--- src/rtl/led_counter_alarm_pkg.sv ---
// ---------------------------------------------------------------------------
// led_counter_alarm_pkg
//
// Shared definitions for the button/LED counter with alarm buzzer.
//   - Button index constants for the three-bit active-low button bus.
//   - Alarm sequencer state encoding.
// ---------------------------------------------------------------------------
package led_counter_alarm_pkg;

    // Bit positions inside btn_n_i
    localparam int BTN_UP   = 0;
    localparam int BTN_DOWN = 1;
    localparam int BTN_CLR  = 2;
    localparam int NUM_BTN  = 3;

    // Alarm sequencer states
    typedef enum logic [1:0] {
        IDLE = 2'd0,
        BEEP = 2'd1,
        GAP  = 2'd2,
        DONE = 2'd3
    } alarm_state_t;

endpackage : led_counter_alarm_pkg

--- src/rtl/led_counter_alarm_btn_conditioner.sv ---
// ---------------------------------------------------------------------------
// btn_conditioner
//
// Conditions one asynchronous active-low push-button into a single-cycle
// press pulse.
//   - Two-flop synchroniser (reset to released).
//   - Debouncer: the debounced level only follows the synchronised input
//     after DEB_CYCLES consecutive differing cycles.
//   - Press pulse: one registered cycle per debounced 1->0 transition.
//
// Ports:
//   clk_i    in   system clock
//   rst_n_i  in   synchronous active-low reset
//   btn_n_i  in   raw asynchronous button, low = pressed
//   press_o  out  one-cycle pulse per debounced press
// ---------------------------------------------------------------------------
module btn_conditioner #(
    parameter int unsigned DEB_CYCLES = 2500000
) (
    input  logic clk_i,
    input  logic rst_n_i,
    input  logic btn_n_i,
    output logic press_o
);

    localparam int unsigned       DEB_W    = $clog2(DEB_CYCLES) + 1;
    localparam logic [DEB_W-1:0]  DEB_LAST = DEB_W'(DEB_CYCLES - 1);

    logic             sync_meta;
    logic             sync_stable;
    logic             deb_level;
    logic             deb_level_prev;
    logic [DEB_W-1:0] deb_cnt;
    logic [1:0]       sync_valid;
    logic             armed;
    logic             press_q;

    // Two-flop synchroniser; both flops reset to the released level
    always_ff @(posedge clk_i) begin
        if (!rst_n_i) begin
            sync_meta   <= 1'b1;
            sync_stable <= 1'b1;
        end else begin
            sync_meta   <= btn_n_i;
            sync_stable <= sync_meta;
        end
    end

    // Debouncer: count consecutive cycles where the synchronised input
    // disagrees with the debounced level; flip the level once the
    // disagreement has lasted DEB_CYCLES cycles.
    always_ff @(posedge clk_i) begin
        if (!rst_n_i) begin
            deb_level <= 1'b1;
            deb_cnt   <= '0;
        end else if (sync_stable != deb_level) begin
            if (deb_cnt == DEB_LAST) begin
                deb_level <= sync_stable;
                deb_cnt   <= '0;
            end else begin
                deb_cnt <= deb_cnt + DEB_W'(1);
            end
        end else begin
            deb_cnt <= '0;
        end
    end

    // A button that is already held when reset ends must not count as a
    // press. The synchroniser flops hold their reset value for two cycles,
    // so only after those are flushed does a high sample prove the button
    // has genuinely been seen released.
    always_ff @(posedge clk_i) begin
        if (!rst_n_i) begin
            sync_valid <= 2'b00;
            armed      <= 1'b0;
        end else begin
            sync_valid <= {sync_valid[0], 1'b1};
            armed      <= armed | (sync_valid[1] & sync_stable);
        end
    end

    // Registered pulse on the debounced falling edge
    always_ff @(posedge clk_i) begin
        if (!rst_n_i) begin
            deb_level_prev <= 1'b1;
            press_q        <= 1'b0;
        end else begin
            deb_level_prev <= deb_level;
            press_q        <= armed & deb_level_prev & ~deb_level;
        end
    end

    assign press_o = press_q;

endmodule : btn_conditioner

--- src/rtl/led_counter_alarm.sv ---
// ---------------------------------------------------------------------------
// led_counter_alarm
//
// Board-level top: three debounced buttons step an LED_W-bit up/down
// counter shown on active-low LEDs. When the count equals ALARM_VAL an
// alarm sequencer gates a square-wave tone with an on/off beep pattern.
//
// Ports:
//   clk_i     in   system clock
//   rst_n_i   in   synchronous active-low reset
//   btn_n_i   in   [0] up, [1] down, [2] clear; async, low = pressed
//   led_n_o   out  active-low LEDs (= ~count)
//   buzzer_o  out  tone output, low outside a beep burst
//   alarm_o   out  high while count == ALARM_VAL
// ---------------------------------------------------------------------------
module led_counter_alarm
    import led_counter_alarm_pkg::*;
#(
    parameter int unsigned LED_W      = 4,
    parameter int unsigned DEB_CYCLES = 2500000,
    parameter int unsigned WRAP       = 1,
    parameter int unsigned ALARM_VAL  = (2 ** LED_W) - 1,
    parameter int unsigned TONE_HALF  = 125000,
    parameter int unsigned BEEP_ON    = 12500000,
    parameter int unsigned BEEP_OFF   = 12500000,
    parameter int unsigned BURSTS     = 0
) (
    input  logic               clk_i,
    input  logic               rst_n_i,
    input  logic [NUM_BTN-1:0] btn_n_i,
    output logic [LED_W-1:0]   led_n_o,
    output logic               buzzer_o,
    output logic               alarm_o
);

    localparam int unsigned PHASE_MAX = (BEEP_ON > BEEP_OFF) ? BEEP_ON : BEEP_OFF;
    localparam int unsigned PHASE_W   = $clog2(PHASE_MAX) + 1;
    localparam int unsigned TONE_W    = $clog2(TONE_HALF) + 1;
    localparam int unsigned BURST_W   = $clog2(BURSTS + 1) + 1;

    localparam logic [LED_W-1:0]   ALARM_CMP  = LED_W'(ALARM_VAL);
    localparam logic [LED_W-1:0]   CNT_MAX    = {LED_W{1'b1}};
    localparam logic [PHASE_W-1:0] BEEP_LAST  = PHASE_W'(BEEP_ON - 1);
    localparam logic [PHASE_W-1:0] GAP_LAST   = PHASE_W'(BEEP_OFF - 1);
    localparam logic [TONE_W-1:0]  TONE_LAST  = TONE_W'(TONE_HALF - 1);
    // Bursts still owed after the first one; unused when BURSTS == 0
    localparam logic [BURST_W-1:0] BURST_INIT = (BURSTS == 0) ? '0 : BURST_W'(BURSTS - 1);

    logic [NUM_BTN-1:0] press;
    logic [LED_W-1:0]   count_q;
    logic               alarm;

    alarm_state_t       state_q;
    alarm_state_t       state_d;
    logic [PHASE_W-1:0] phase_q;
    logic [BURST_W-1:0] burst_q;
    logic [TONE_W-1:0]  tone_cnt_q;
    logic               tone_q;
    logic               beep_entry;
    logic               gap_entry;

    // One conditioner per button
    for (genvar g = 0; g < NUM_BTN; g++) begin : g_btn
        btn_conditioner #(
            .DEB_CYCLES (DEB_CYCLES)
        ) u_cond (
            .clk_i   (clk_i),
            .rst_n_i (rst_n_i),
            .btn_n_i (btn_n_i[g]),
            .press_o (press[g])
        );
    end

    // Up/down counter: clear dominates, simultaneous up+down cancel,
    // and the bounds either wrap or saturate depending on WRAP.
    always_ff @(posedge clk_i) begin
        if (!rst_n_i) begin
            count_q <= '0;
        end else if (press[BTN_CLR]) begin
            count_q <= '0;
        end else if (press[BTN_UP] && !press[BTN_DOWN]) begin
            if ((WRAP != 0) || (count_q != CNT_MAX)) begin
                count_q <= count_q + LED_W'(1);
            end
        end else if (press[BTN_DOWN] && !press[BTN_UP]) begin
            if ((WRAP != 0) || (count_q != '0)) begin
                count_q <= count_q - LED_W'(1);
            end
        end
    end

    assign alarm = (count_q == ALARM_CMP);

    // Alarm sequencer state register
    always_ff @(posedge clk_i) begin
        if (!rst_n_i) begin
            state_q <= IDLE;
        end else begin
            state_q <= state_d;
        end
    end

    // Next-state logic; leaving the alarm value overrides everything
    always_comb begin
        state_d = state_q;
        if (!alarm) begin
            state_d = IDLE;
        end else begin
            unique case (state_q)
                IDLE: state_d = BEEP;
                BEEP: begin
                    if (phase_q == BEEP_LAST) begin
                        state_d = GAP;
                    end
                end
                GAP: begin
                    if (phase_q == GAP_LAST) begin
                        state_d = ((BURSTS == 0) || (burst_q != '0)) ? BEEP : DONE;
                    end
                end
                DONE:    state_d = DONE;
                default: state_d = IDLE;
            endcase
        end
    end

    assign beep_entry = (state_d == BEEP) && (state_q != BEEP);
    assign gap_entry  = (state_d == GAP)  && (state_q != GAP);

    // Phase counter times each BEEP/GAP interval; the burst counter holds
    // how many further bursts may still follow the current one.
    always_ff @(posedge clk_i) begin
        if (!rst_n_i) begin
            phase_q <= '0;
            burst_q <= '0;
        end else begin
            if (beep_entry || gap_entry) begin
                phase_q <= '0;
            end else if ((state_q == BEEP) || (state_q == GAP)) begin
                phase_q <= phase_q + PHASE_W'(1);
            end else begin
                phase_q <= '0;
            end

            if ((state_q == IDLE) && (state_d == BEEP)) begin
                burst_q <= BURST_INIT;
            end else if ((state_q == GAP) && (state_d == BEEP) && (burst_q != '0)) begin
                burst_q <= burst_q - BURST_W'(1);
            end
        end
    end

    // Tone generator restarts low on every burst entry and is held low
    // whenever the sequencer is not (or will not be) beeping.
    always_ff @(posedge clk_i) begin
        if (!rst_n_i) begin
            tone_cnt_q <= '0;
            tone_q     <= 1'b0;
        end else if (beep_entry) begin
            tone_cnt_q <= '0;
            tone_q     <= 1'b0;
        end else if ((state_q == BEEP) && (state_d == BEEP)) begin
            if (tone_cnt_q == TONE_LAST) begin
                tone_cnt_q <= '0;
                tone_q     <= ~tone_q;
            end else begin
                tone_cnt_q <= tone_cnt_q + TONE_W'(1);
            end
        end else begin
            tone_cnt_q <= '0;
            tone_q     <= 1'b0;
        end
    end

    // Outputs
    always_comb begin
        led_n_o  = ~count_q;
        buzzer_o = tone_q & (state_q == BEEP);
        alarm_o  = alarm;
    end

endmodule : led_counter_alarm

--- config.mk ---
export PLATFORM = ihp-sg13g2
export DESIGN_NAME = led_counter_alarm
export DESIGN_NICKNAME = d
export VERILOG_FILES = /design/src/rtl/led_counter_alarm_pkg.sv /design/src/rtl/led_counter_alarm_btn_conditioner.sv /design/src/rtl/led_counter_alarm.sv
export SDC_FILE = /design/constraint.sdc
export NUM_CORES = 1
export LEC_CHECK = 0
export BUFFER_PORTS_ARGS = -buffer_cell sg13g2_buf_4
export CAP_MARGIN = 20
export CELL_PAD_IN_SITES_DETAIL_PLACEMENT = 1
export CELL_PAD_IN_SITES_GLOBAL_PLACEMENT = 2
export CORE_AREA = 20 20 207 210
export CTS_CLUSTER_DIAMETER = 60
export DETAILED_ROUTE_END_ITERATION = 12
export DIE_AREA = 0 0 227 230
export HOLD_SLACK_MARGIN = 0.06
export PLACE_DENSITY = 0.65
export SYNTH_ARGS = -nofsm -noshare
export SYNTH_HDL_FRONTEND = slang
export SYNTH_SLANG_ARGS = --single-unit
--- constraint.sdc ---
create_clock -name clk_i -period 2.2 [get_ports clk_i]
set_input_delay 0.11 -clock clk_i [delete_from_list [all_inputs] [get_ports clk_i]]
set_output_delay 0.11 -clock clk_i [all_outputs]
set_load 0.02 [all_outputs]
==> results of run 1 <==
[where the power goes]
part / switching (mW) / internal, mW / total (mW)
combinational: 0.0428 / 0.0167 / 0.0596
sequential: 0.00440 / 3.41 / 3.42
clock: 0.907 / 2.17 / 3.08
[worst max-delay path, delay by kind of cell (launching register included)]
family | cells | cell delay [ns]
compound gates | 1 | 0.25
buf+inv | 2 | 0.37
simple gates | 4 | 0.69
flops | 1 | 0.23
[cell families (layout without fill, tap and decap cells)]
| family | after synthesis | after routing | synth area share |
|---|---|---|---|
| simple gates | 346 | 346 | 0.253 |
| flops | 139 | 139 | 0.563 |
| xor+xnor | 115 | 115 | 0.138 |
| buf+inv | 55 | 122 | 0.0340 |
| compound gates | 9 | 9 | 0.00675 |
| mux | 3 | 3 | 0.00450 |
| other cells | 1 | 139 | 0.000600 |
[per-stage QoR]
step / cells / worst slack, ns
finish: 873 / 0.533
global route: 873 / 0.276
CTS: 873 / 0.470
detailed placement: 807 / 0.553
global placement: 807 / 0.597
floorplan: 806 / 0.991
[sequential cells by signal (all words and copies together) (netlist names)]
name                         count
g_btn.u_cond.deb_level           3
tone_q                           1
g_btn.u_cond.press_o             3
state_q                          2
g_btn.u_cond.deb_cnt            69
g_btn.u_cond.sync_meta           3
g_btn.u_cond.deb_level_prev      3
count_q                          4
tone_cnt_q                      18
g_btn.u_cond.armed               3
phase_q                         25
g_btn.u_cond.sync_valid          2
g_btn.u_cond.sync_stable         3
[metal layers]
metal / routed length [um] / global-route usage
Metal2: 10200 / 0.128
Metal4: 94 / 0
Metal3: 7460 / 0.0739
Metal5: 0 / 0
[worst max path at each step]
stage | startpoint | to | slack [ns] | depth (start not counted)
4_1_cts | phase_q[0] | phase_q[17] | 0.47 | 7
5_1_grt | phase_q[0] | phase_q[17] | 0.28 | 7
2_1_floorplan | phase_q[1] | phase_q[14] | 0.99 | 9
6_report | phase_q[0] | phase_q[17] | 0.53 | 7
3_3_place_gp | g_btn[0].u_cond.deb_cnt[0] | g_btn[0].u_cond.deb_cnt[20] | 0.60 | 7
3_5_place_dp | g_btn[0].u_cond.deb_cnt[0] | g_btn[0].u_cond.deb_cnt[20] | 0.55 | 7
[layout by cell type (no fill, tap or decap)]
master | synthesis | routed
inv_1 | 28 | 39
buf_16 | 0 | 16
o21ai_1 | 4 | 4
and3_1 | 4 | 4
nor2b_1 | 5 | 5
nor4_2 | 5 | 5
xnor2_1 | 53 | 53
dlygate4sd3_1 | 0 | 6
nand2_1 | 49 | 49
nor3_2 | 3 | 3
or2_2 | 1 | 1
mux2_1 | 3 | 3
nand4_1 | 34 | 34
xor2_1 | 62 | 62
nor2_2 | 2 | 2
tiehi | 1 | 139
nand2b_1 | 19 | 19
or3_1 | 1 | 1
or3_2 | 1 | 1
and2_1 | 11 | 11
nor4_1 | 17 | 17
and4_1 | 7 | 7
buf_8 | 1 | 33
nor3_1 | 6 | 6
nand3_1 | 40 | 40
dfrbpq_1 | 139 | 139
buf_1 | 9 | 18
a21oi_1 | 5 | 5
or2_1 | 4 | 4
or4_1 | 2 | 2
nor2_1 | 134 | 134
nand3b_1 | 1 | 1
buf_4 | 3 | 10
[final cells by class]
type                    count  area share
clock buffers              49       0.102
clock inverters            11     0.00405
inverters                  28      0.0103
multi-input cells         473       0.330
flip-flops and latches    139       0.461
tie cells                 139      0.0683
repair buffers             34      0.0253
[what timing repair did]
item / 4_1_cts / 5_1_grt
hold buffers: 6 / 0
setup buffers: 0 / 0
setup endpoints to repair: 0 / 0
endpoints found under the hold margin: 11 / 0
==> results.txt, run 1 <==
status = finished with violations
failing checks = max-fanout violations
clock tree buffer depth = 3
Pwr Total = 6.55 mW
share of cells above drive strength 1 = 0.0813
CP max stage cell = nand4_1
post-DP HPWL = 12900 um
crit-path max cell delay = 0.27 ns
period utilisation layout = 0.758
DR vias = 4554
top cells by area, synth = dfrbpq_1 (56%), nor2_1 (8.0%), xor2_1 (7.4%)
H-tree depth = 5
gpl congestion = 0.465
Max VDD drop = 6790 uV
Post-layout nets = 869
largest net degree at the start of global routing = 17
first-pass detailed-route iteration total = 4
DR WL/cell = 20.3 um
Reg area = 6810 um^2
initial antenna violation count = 0
max cap viols = 0
Seq cells post-synth = 139
critical-path cell list = nand4_1 -> nor4_1 -> nand4_1 -> buf_1 -> o21ai_1 -> buf_1 -> nor2_1
drt total wl = 17700 um
Clock Latency Late Sink = 0.37 ns
RSZ-0062 raised after global routing = false
Lkg Pwr = 1230 nW
synthesized area per cell = 18.1 um^2
Multi-input gate area = 4870 um^2
Worst EP arrival = 1.91 ns
DRC viols = 0
Worst Reg-to-Reg Cells = 7
CTS tree = built
first-pass GRT wire length = 30300 um
CP Capture Type = flop
Synth Instances = 668
die area = 52200 um^2
Design Area, Final = 14800 um^2
total grt overflow = 0
post-synth top area share = 0.563
Final Slew Violations = 0
post-synthesis sequential area ratio = 0.563
core box area = 34600 um^2
vias in the first global route = 5096
Synth Cell Area = 12100 um^2
Setup violations, final = 0
hold path startpoint = g_btn[1].u_cond.sync_valid[0]
number of antenna-violating nets in the routed design = 0
distinct cell type count after synthesis = 32
fmax = 600 MHz
clock root buffer = buf_8
number of antenna diodes = 0
Fin Setup TNS = 0 ns
synth-to-layout area growth = 22.1%
Initial Utilization = 0.350
Initial DRC Count = 170
Min Hold Slack = 0.260 ns
max-fanout violation count = 1
Worst Path Required = 2.45 ns
worst reg2reg endpoint = phase_q[17]
row count = 49
Min-Delay Path Depth = 1
number of top-level pins = 11
Setup Skew = 0.00646 ns
cell taking the most area after synthesis = dfrbpq_1
Num CTS Buffers = 49
Die Ht = 230 um
R2R Setup Slk = 0.53 ns
Tot GR Track Use = 0.0489
DR vias/cell = 5.22
Die Wd = 227 um
CP Class = flop to flop
Worst-path clk slew = 0.03 ns
Filler cells = 2335
count leader, synth = dfrbpq_1
placed inst area = 13100 um^2
worst hold endpoint = g_btn[2].u_cond.sync_valid[1]
pwr/cell area = 443 nW/um^2
Tightest Pin Transition = 0.404 ns
post-layout minimum cycle time = 1.67 ns
port bufs = 10
post-cts sizing count = 0
Synth Warn # = 1
slew margin rel. = 0.839
CTS Sinks = 139
final hold violation count = 0
Startpoint Class = flop
Max FO, Critical Path = 8
fin util = 0.427
Post-synth top cells = dfrbpq_1 (139), nor2_1 (134), xor2_1 (62)
Primary FF master, synth = dfrbpq_1
Crit Reg-Reg Startpoint = phase_q[0]
num tapcells = 0
worst hold path type = flop to flop
(Power assumes the default switching activity.)
==> run 2: changes to the inputs <==
--- a/config.mk
+++ b/config.mk
@@ -14,7 +14,7 @@
 export DETAILED_ROUTE_END_ITERATION = 12
 export DIE_AREA = 0 0 227 230
 export HOLD_SLACK_MARGIN = 0.06
-export PLACE_DENSITY = 0.65
+export PLACE_DENSITY = 0.68
 export SYNTH_ARGS = -nofsm -noshare
 export SYNTH_HDL_FRONTEND = slang
 export SYNTH_SLANG_ARGS = --single-unit
==> constraint.sdc (replaced) <==
create_clock -name clk_i -period 1.5 [get_ports clk_i]
set_input_delay 0.075 -clock clk_i [delete_from_list [all_inputs] [get_ports clk_i]]
set_output_delay 0.075 -clock clk_i [all_outputs]
set_load 0.02 [all_outputs]
==> run 2 against run 1 <==
Compared with the run above:
- the flow still finishes with violations (max-fanout violations)
- flip-flop and latch count unchanged
- final area increased by 1.5%
- sequential share of layout area fell by 0.69 points
- routed wire length is 0.38% higher
- clock skew is 0.0019 ns lower
- critical path type unchanged
- critical endpoint is now phase_q[9]
- largest power group unchanged
==> results.txt, run 2 (synthesis results as in run 1) <==
first-pass GRT wire length = 30600 um
Setup violations, final = 0
Lkg Pwr = 1220 nW
port bufs = 10
Top reg by flops = g_btn.u_cond.deb_cnt
Largest regs = g_btn.u_cond.deb_cnt x69, phase_q x25, tone_cnt_q x18
max cap viols = 0
largest net degree at the start of global routing = 17
slew margin rel. = 0.866
Worst EP arrival = 1.60 ns
number of antenna diodes = 0
drt total wl = 17800 um
worst hold path type = flop to flop
max-fanout violation count = 1
Final Slew Violations = 0
gpl congestion = 0.467
placed inst area = 13200 um^2
DRC viols = 0
DR vias/cell = 5.17
pwr/cell area = 640 nW/um^2
most frequent cells in the layout = dfrbpq_1 (139), tiehi (139), nor2_1 (134)
Die Wd = 227 um
Max VDD drop = 12200 uV
Placed Cells = 823
vias in the first global route = 5222
fin util = 0.434
DR WL/cell = 19.8 um
Worst Path Required = 1.74 ns
final worst setup slack = 0.140 ns
Initial Utilization = 0.350
Finished Layout Cells = 896
die area = 52200 um^2
fmax = 735 MHz
CTS Sinks = 139
Post-layout nets = 892
number of top-level pins = 11
DR vias = 4630
Worst-path clk slew = 0.02 ns
Die Ht = 230 um
post-DP HPWL = 13100 um
num tapcells = 0
failing checks = max-fanout violations
synth-to-layout area growth = 24.0%
Initial DRC Count = 178
CTS tree = built
initial antenna violation count = 0
Largest register FFs = 69
Startpoint Class = flop
CP Class = flop to flop
clock root buffer = buf_8
CP Capture Type = flop
Num CTS Buffers = 49
Max FO, Critical Path = 8
post-layout minimum cycle time = 1.36 ns
status = finished with violations
first-pass detailed-route iteration total = 4
Fin Setup TNS = 0 ns
row count = 49
Tot GR Track Use = 0.0489
period utilisation layout = 0.907
Min Hold Slack = 0.262 ns
Clock Latency Late Sink = 0.37 ns
H-tree depth = 5
clock tree buffer depth = 3
core box area = 34600 um^2
final hold violation count = 0
share of cells above drive strength 1 = 0.0915
Setup Skew = 0.00452 ns
total grt overflow = 0
Post-Place Worst Slack = 0.0497 ns
Design Area, Final = 15000 um^2
number of antenna-violating nets in the routed design = 0
Tightest Pin Transition = 0.336 ns
Pwr Total = 9.60 mW
[run 2: cell count changes in the layout (fill, tap and decap cells not counted), sizes merged]
cell	change
buf	+22
dlygate4sd3	+1
[run 2: cell type report]
class                      count  area, um^2
fill                        2333       19600
timing repair buffer          57         564
sequential                   139        6810
clock inverter                11        59.9
clock buffer                  49        1500
tie                          139        1010
multi-input combinational    473        4900
inverter                      28         152
[run 2: worst paths after layout]
check,startpoint,end,slack (ns),depth (start not counted)
worst min-delay path,g_btn[1].u_cond.sync_valid[0],g_btn[2].u_cond.sync_valid[1],0.26,1
worst min register to register,g_btn[1].u_cond.sync_valid[0],g_btn[2].u_cond.sync_valid[1],0.26,1
worst max-delay path,phase_q[1],phase_q[9],0.14,7
worst max register to register,phase_q[1],phase_q[9],0.14,7
[run 2: report_power, final]
group          total [mW]  switching (mW)  internal, mW
combinational      0.0906          0.0634        0.0271
sequential           5.01         0.00661          5.00
clock                4.50            1.32          3.18
[run 2: repair_timing]
item                       in CTS  in global routing
hold buffers                    7                  0
hold endpoints to repair       24                  0
gates resized for setup         0                  4
setup buffers                   2                  4
setup endpoints to repair       4                 73
pin swaps                       0                  3
[run 2: per-layer routing]
metal   vias up  routed length, um  share of wire  track usage
Metal1     2624                  -              -            -
Metal2     1991              10300           0.58        0.126
Metal3       15               7440           0.42       0.0758
Metal4        0                 68         0.0038            0
Metal5        -                  0              0            0
[run 2: worst max-delay path: stages, from the launching register on]
cell	delay (ns)
dfrbpq_1	0.21
nand4_1	0.14
buf_1	0.14
nor2_1	0.28
buf_1	0.18
nand3_1	0.11
xor2_1	0.12
nor2_1	0.06
==> run 3: changes to the inputs <==
--- a/config.mk
+++ b/config.mk
@@ -15,6 +15,7 @@
 export DIE_AREA = 0 0 227 230
 export HOLD_SLACK_MARGIN = 0.06
 export PLACE_DENSITY = 0.68
+export REMOVE_ABC_BUFFERS = 1
 export SYNTH_ARGS = -nofsm -noshare
 export SYNTH_HDL_FRONTEND = slang
 export SYNTH_SLANG_ARGS = --single-unit
==> run 3 against run 2 <==
Compared with the run above:
- the run still ends with max-fanout violations unresolved
- die area stayed put
- clock-buffer cell count unchanged
- register-to-register slack is essentially flat
- critical path depth shrank 1
- sequential power barely moved
- non-clock buffer count down 1
==> results.txt, run 3 (synthesis results as in run 1) <==
status = finished with violations
failing checks = max-fanout violations
clock root buffer = buf_8
fmax = 729 MHz
final hold violation count = 0
Lkg Pwr = 1220 nW
slew margin rel. = 0.851
num tapcells = 0
port bufs = 10
Worst Path Required = 1.74 ns
Initial DRC Count = 134
Final Slew Violations = 0
pwr/cell area = 639 nW/um^2
Die Wd = 227 um
worst reg2reg endpoint = phase_q[22]
CTS tree = built
R2R Setup Slk = 0.13 ns
Largest register FFs = 69
number of antenna-violating nets in the routed design = 0
max-fanout violation count = 1
Top reg by flops = g_btn.u_cond.deb_cnt
Crit Reg-Reg Startpoint = phase_q[11]
Metal4 Wirelength = 9 um
Comb pwr share = 0.010
DR vias = 4540
DR WL/cell = 20.6 um
max cap viols = 0
Num CTS Buffers = 49
Startpoint Class = flop
Clk network pwr share = 0.470
first-pass GRT wire length = 31000 um
fin util = 0.436
Clock Latency Late Sink = 0.37 ns
total grt overflow = 0
Initial Utilization = 0.350
crit path from = phase_q[11]
Worst Reg-to-Reg Cells = 6
CP max stage cell = nor4_2
clock tree buffer depth = 3
gpl congestion = 0.463
largest net degree at the start of global routing = 17
drt total wl = 18400 um
Metal2 WL = 11200 um
period utilisation layout = 0.915
Setup violations, final = 0
core box area = 34600 um^2
Finished Layout Cells = 895
crit-path max cell delay = 0.30 ns
Reg power frac = 0.520
Die Ht = 230 um
Min-Delay Path Depth = 1
share of cells above drive strength 1 = 0.0983
Tightest Pin Transition = 0.373 ns
Worst-path clk slew = 0.03 ns
critical-path cell list = nand4_1 -> buf_1 -> nor4_2 -> nand3_1 -> xor2_1 -> nor2_1
Metal3 Wirelength = 7200 um
post-DP HPWL = 13400 um
number of top-level pins = 11
Setup Skew = 0.00831 ns
vias in the first global route = 5128
row count = 49
synth-to-layout area growth = 24.6%
switching share of power = 0.147
Placed Cells = 825
CTS Sinks = 139
Worst EP arrival = 1.62 ns
Filler cells = 2313
CP Class = flop to flop
most frequent cells in the layout = dfrbpq_1 (139), tiehi (139), nor2_1 (134)
Post-layout nets = 891
post-layout minimum cycle time = 1.37 ns
Max FO, Critical Path = 7
number of antenna diodes = 0
worst hold path type = flop to flop
die area = 52200 um^2
DR vias/cell = 5.07
initial antenna violation count = 0
H-tree depth = 5
first-pass detailed-route iteration total = 4
Internal = 8.21 mW
Max VDD drop = 11500 uV
CP Capture Point = phase_q[22]
CP Capture Type = flop
Tot GR Track Use = 0.0505
Largest regs = g_btn.u_cond.deb_cnt x69, phase_q x25, tone_cnt_q x18
DRC viols = 0
Switch Pwr = 1.41 mW
-- run 3: power groups by stage --
stage | Clock (mW) | Sequential [mW] | Combinational, mW
4_1_cts | 4.62 | 5.01 | 0.0872
6_report | 4.53 | 5.01 | 0.0925
3_5_place_dp | 0 | 5.05 | 0.0758
2_1_floorplan | 0 | 5.05 | 0.0525
3_3_place_gp | 0 | 5.05 | 0.0750
5_1_grt | 4.82 | 5.01 | 0.110
-- run 3: stage by stage --
stage | total power [mW] | setup WS [ns] | area, um^2 | hold slack (ns) | TNS, ns
finish | 9.63 | 0.128 | 15100 | 0.262 | 0
global route | 9.93 | -0.00353 | 15100 | 0.266 | -0.00353
CTS | 9.71 | 0.0401 | 15000 | 0.265 | 0
detailed placement | 5.12 | 0.0673 | 13300 | 0.245 | 0
global placement | 5.12 | 0.0898 | 13300 | 0.241 | 0
floorplan | 5.10 | -0.264 | 12800 | 0.107 | -6.57
-- run 3: cell type report --
cell class	count	area [um^2]	share of cell area
timing repair buffer	56	624	0.0414
clock inverter	11	59.9	0.00397
clock buffer	49	1500	0.0998
tie	139	1010	0.0669
multi-input combinational	473	4920	0.326
sequential	139	6810	0.452
inverter	28	152	0.0101
-- run 3: metal layers --
layer | share of wire | global-route usage
Metal3 | 0.39 | 0.0727
Metal2 | 0.61 | 0.137
Metal5 | 0 | 0
Metal4 | 0.00049 | 0
-- run 3: worst min path at each step --
stage | endpoint | from | slack [ns]
after floorplan | g_btn[1].u_cond.sync_valid[0] | rst_n_i | 0.11
after global placement | g_btn[2].u_cond.sync_meta | btn_n_i[2] | 0.24
after detailed placement | g_btn[2].u_cond.sync_meta | btn_n_i[2] | 0.24
after CTS | g_btn[0].u_cond.press_o | g_btn[0].u_cond.deb_level_prev | 0.27
after global routing | g_btn[2].u_cond.sync_stable | g_btn[2].u_cond.sync_meta | 0.27
final | g_btn[2].u_cond.sync_valid[1] | g_btn[1].u_cond.sync_valid[0] | 0.26
-- run 3: worst max-delay path, delay by kind of cell, from the launching register on --
family	cells	cell delay, ns
flops	1	0.21
buf+inv	1	0.13
xor+xnor	1	0.15
simple gates	4	0.76
-- run 3: repair_timing --
item                                    4_1_cts  5_1_grt
gates resized for setup                       0        7
setup buffers                                 0        3
endpoints found under the hold margin        29        0
endpoints found under the setup margin        0       50
hold buffers                                  7        0
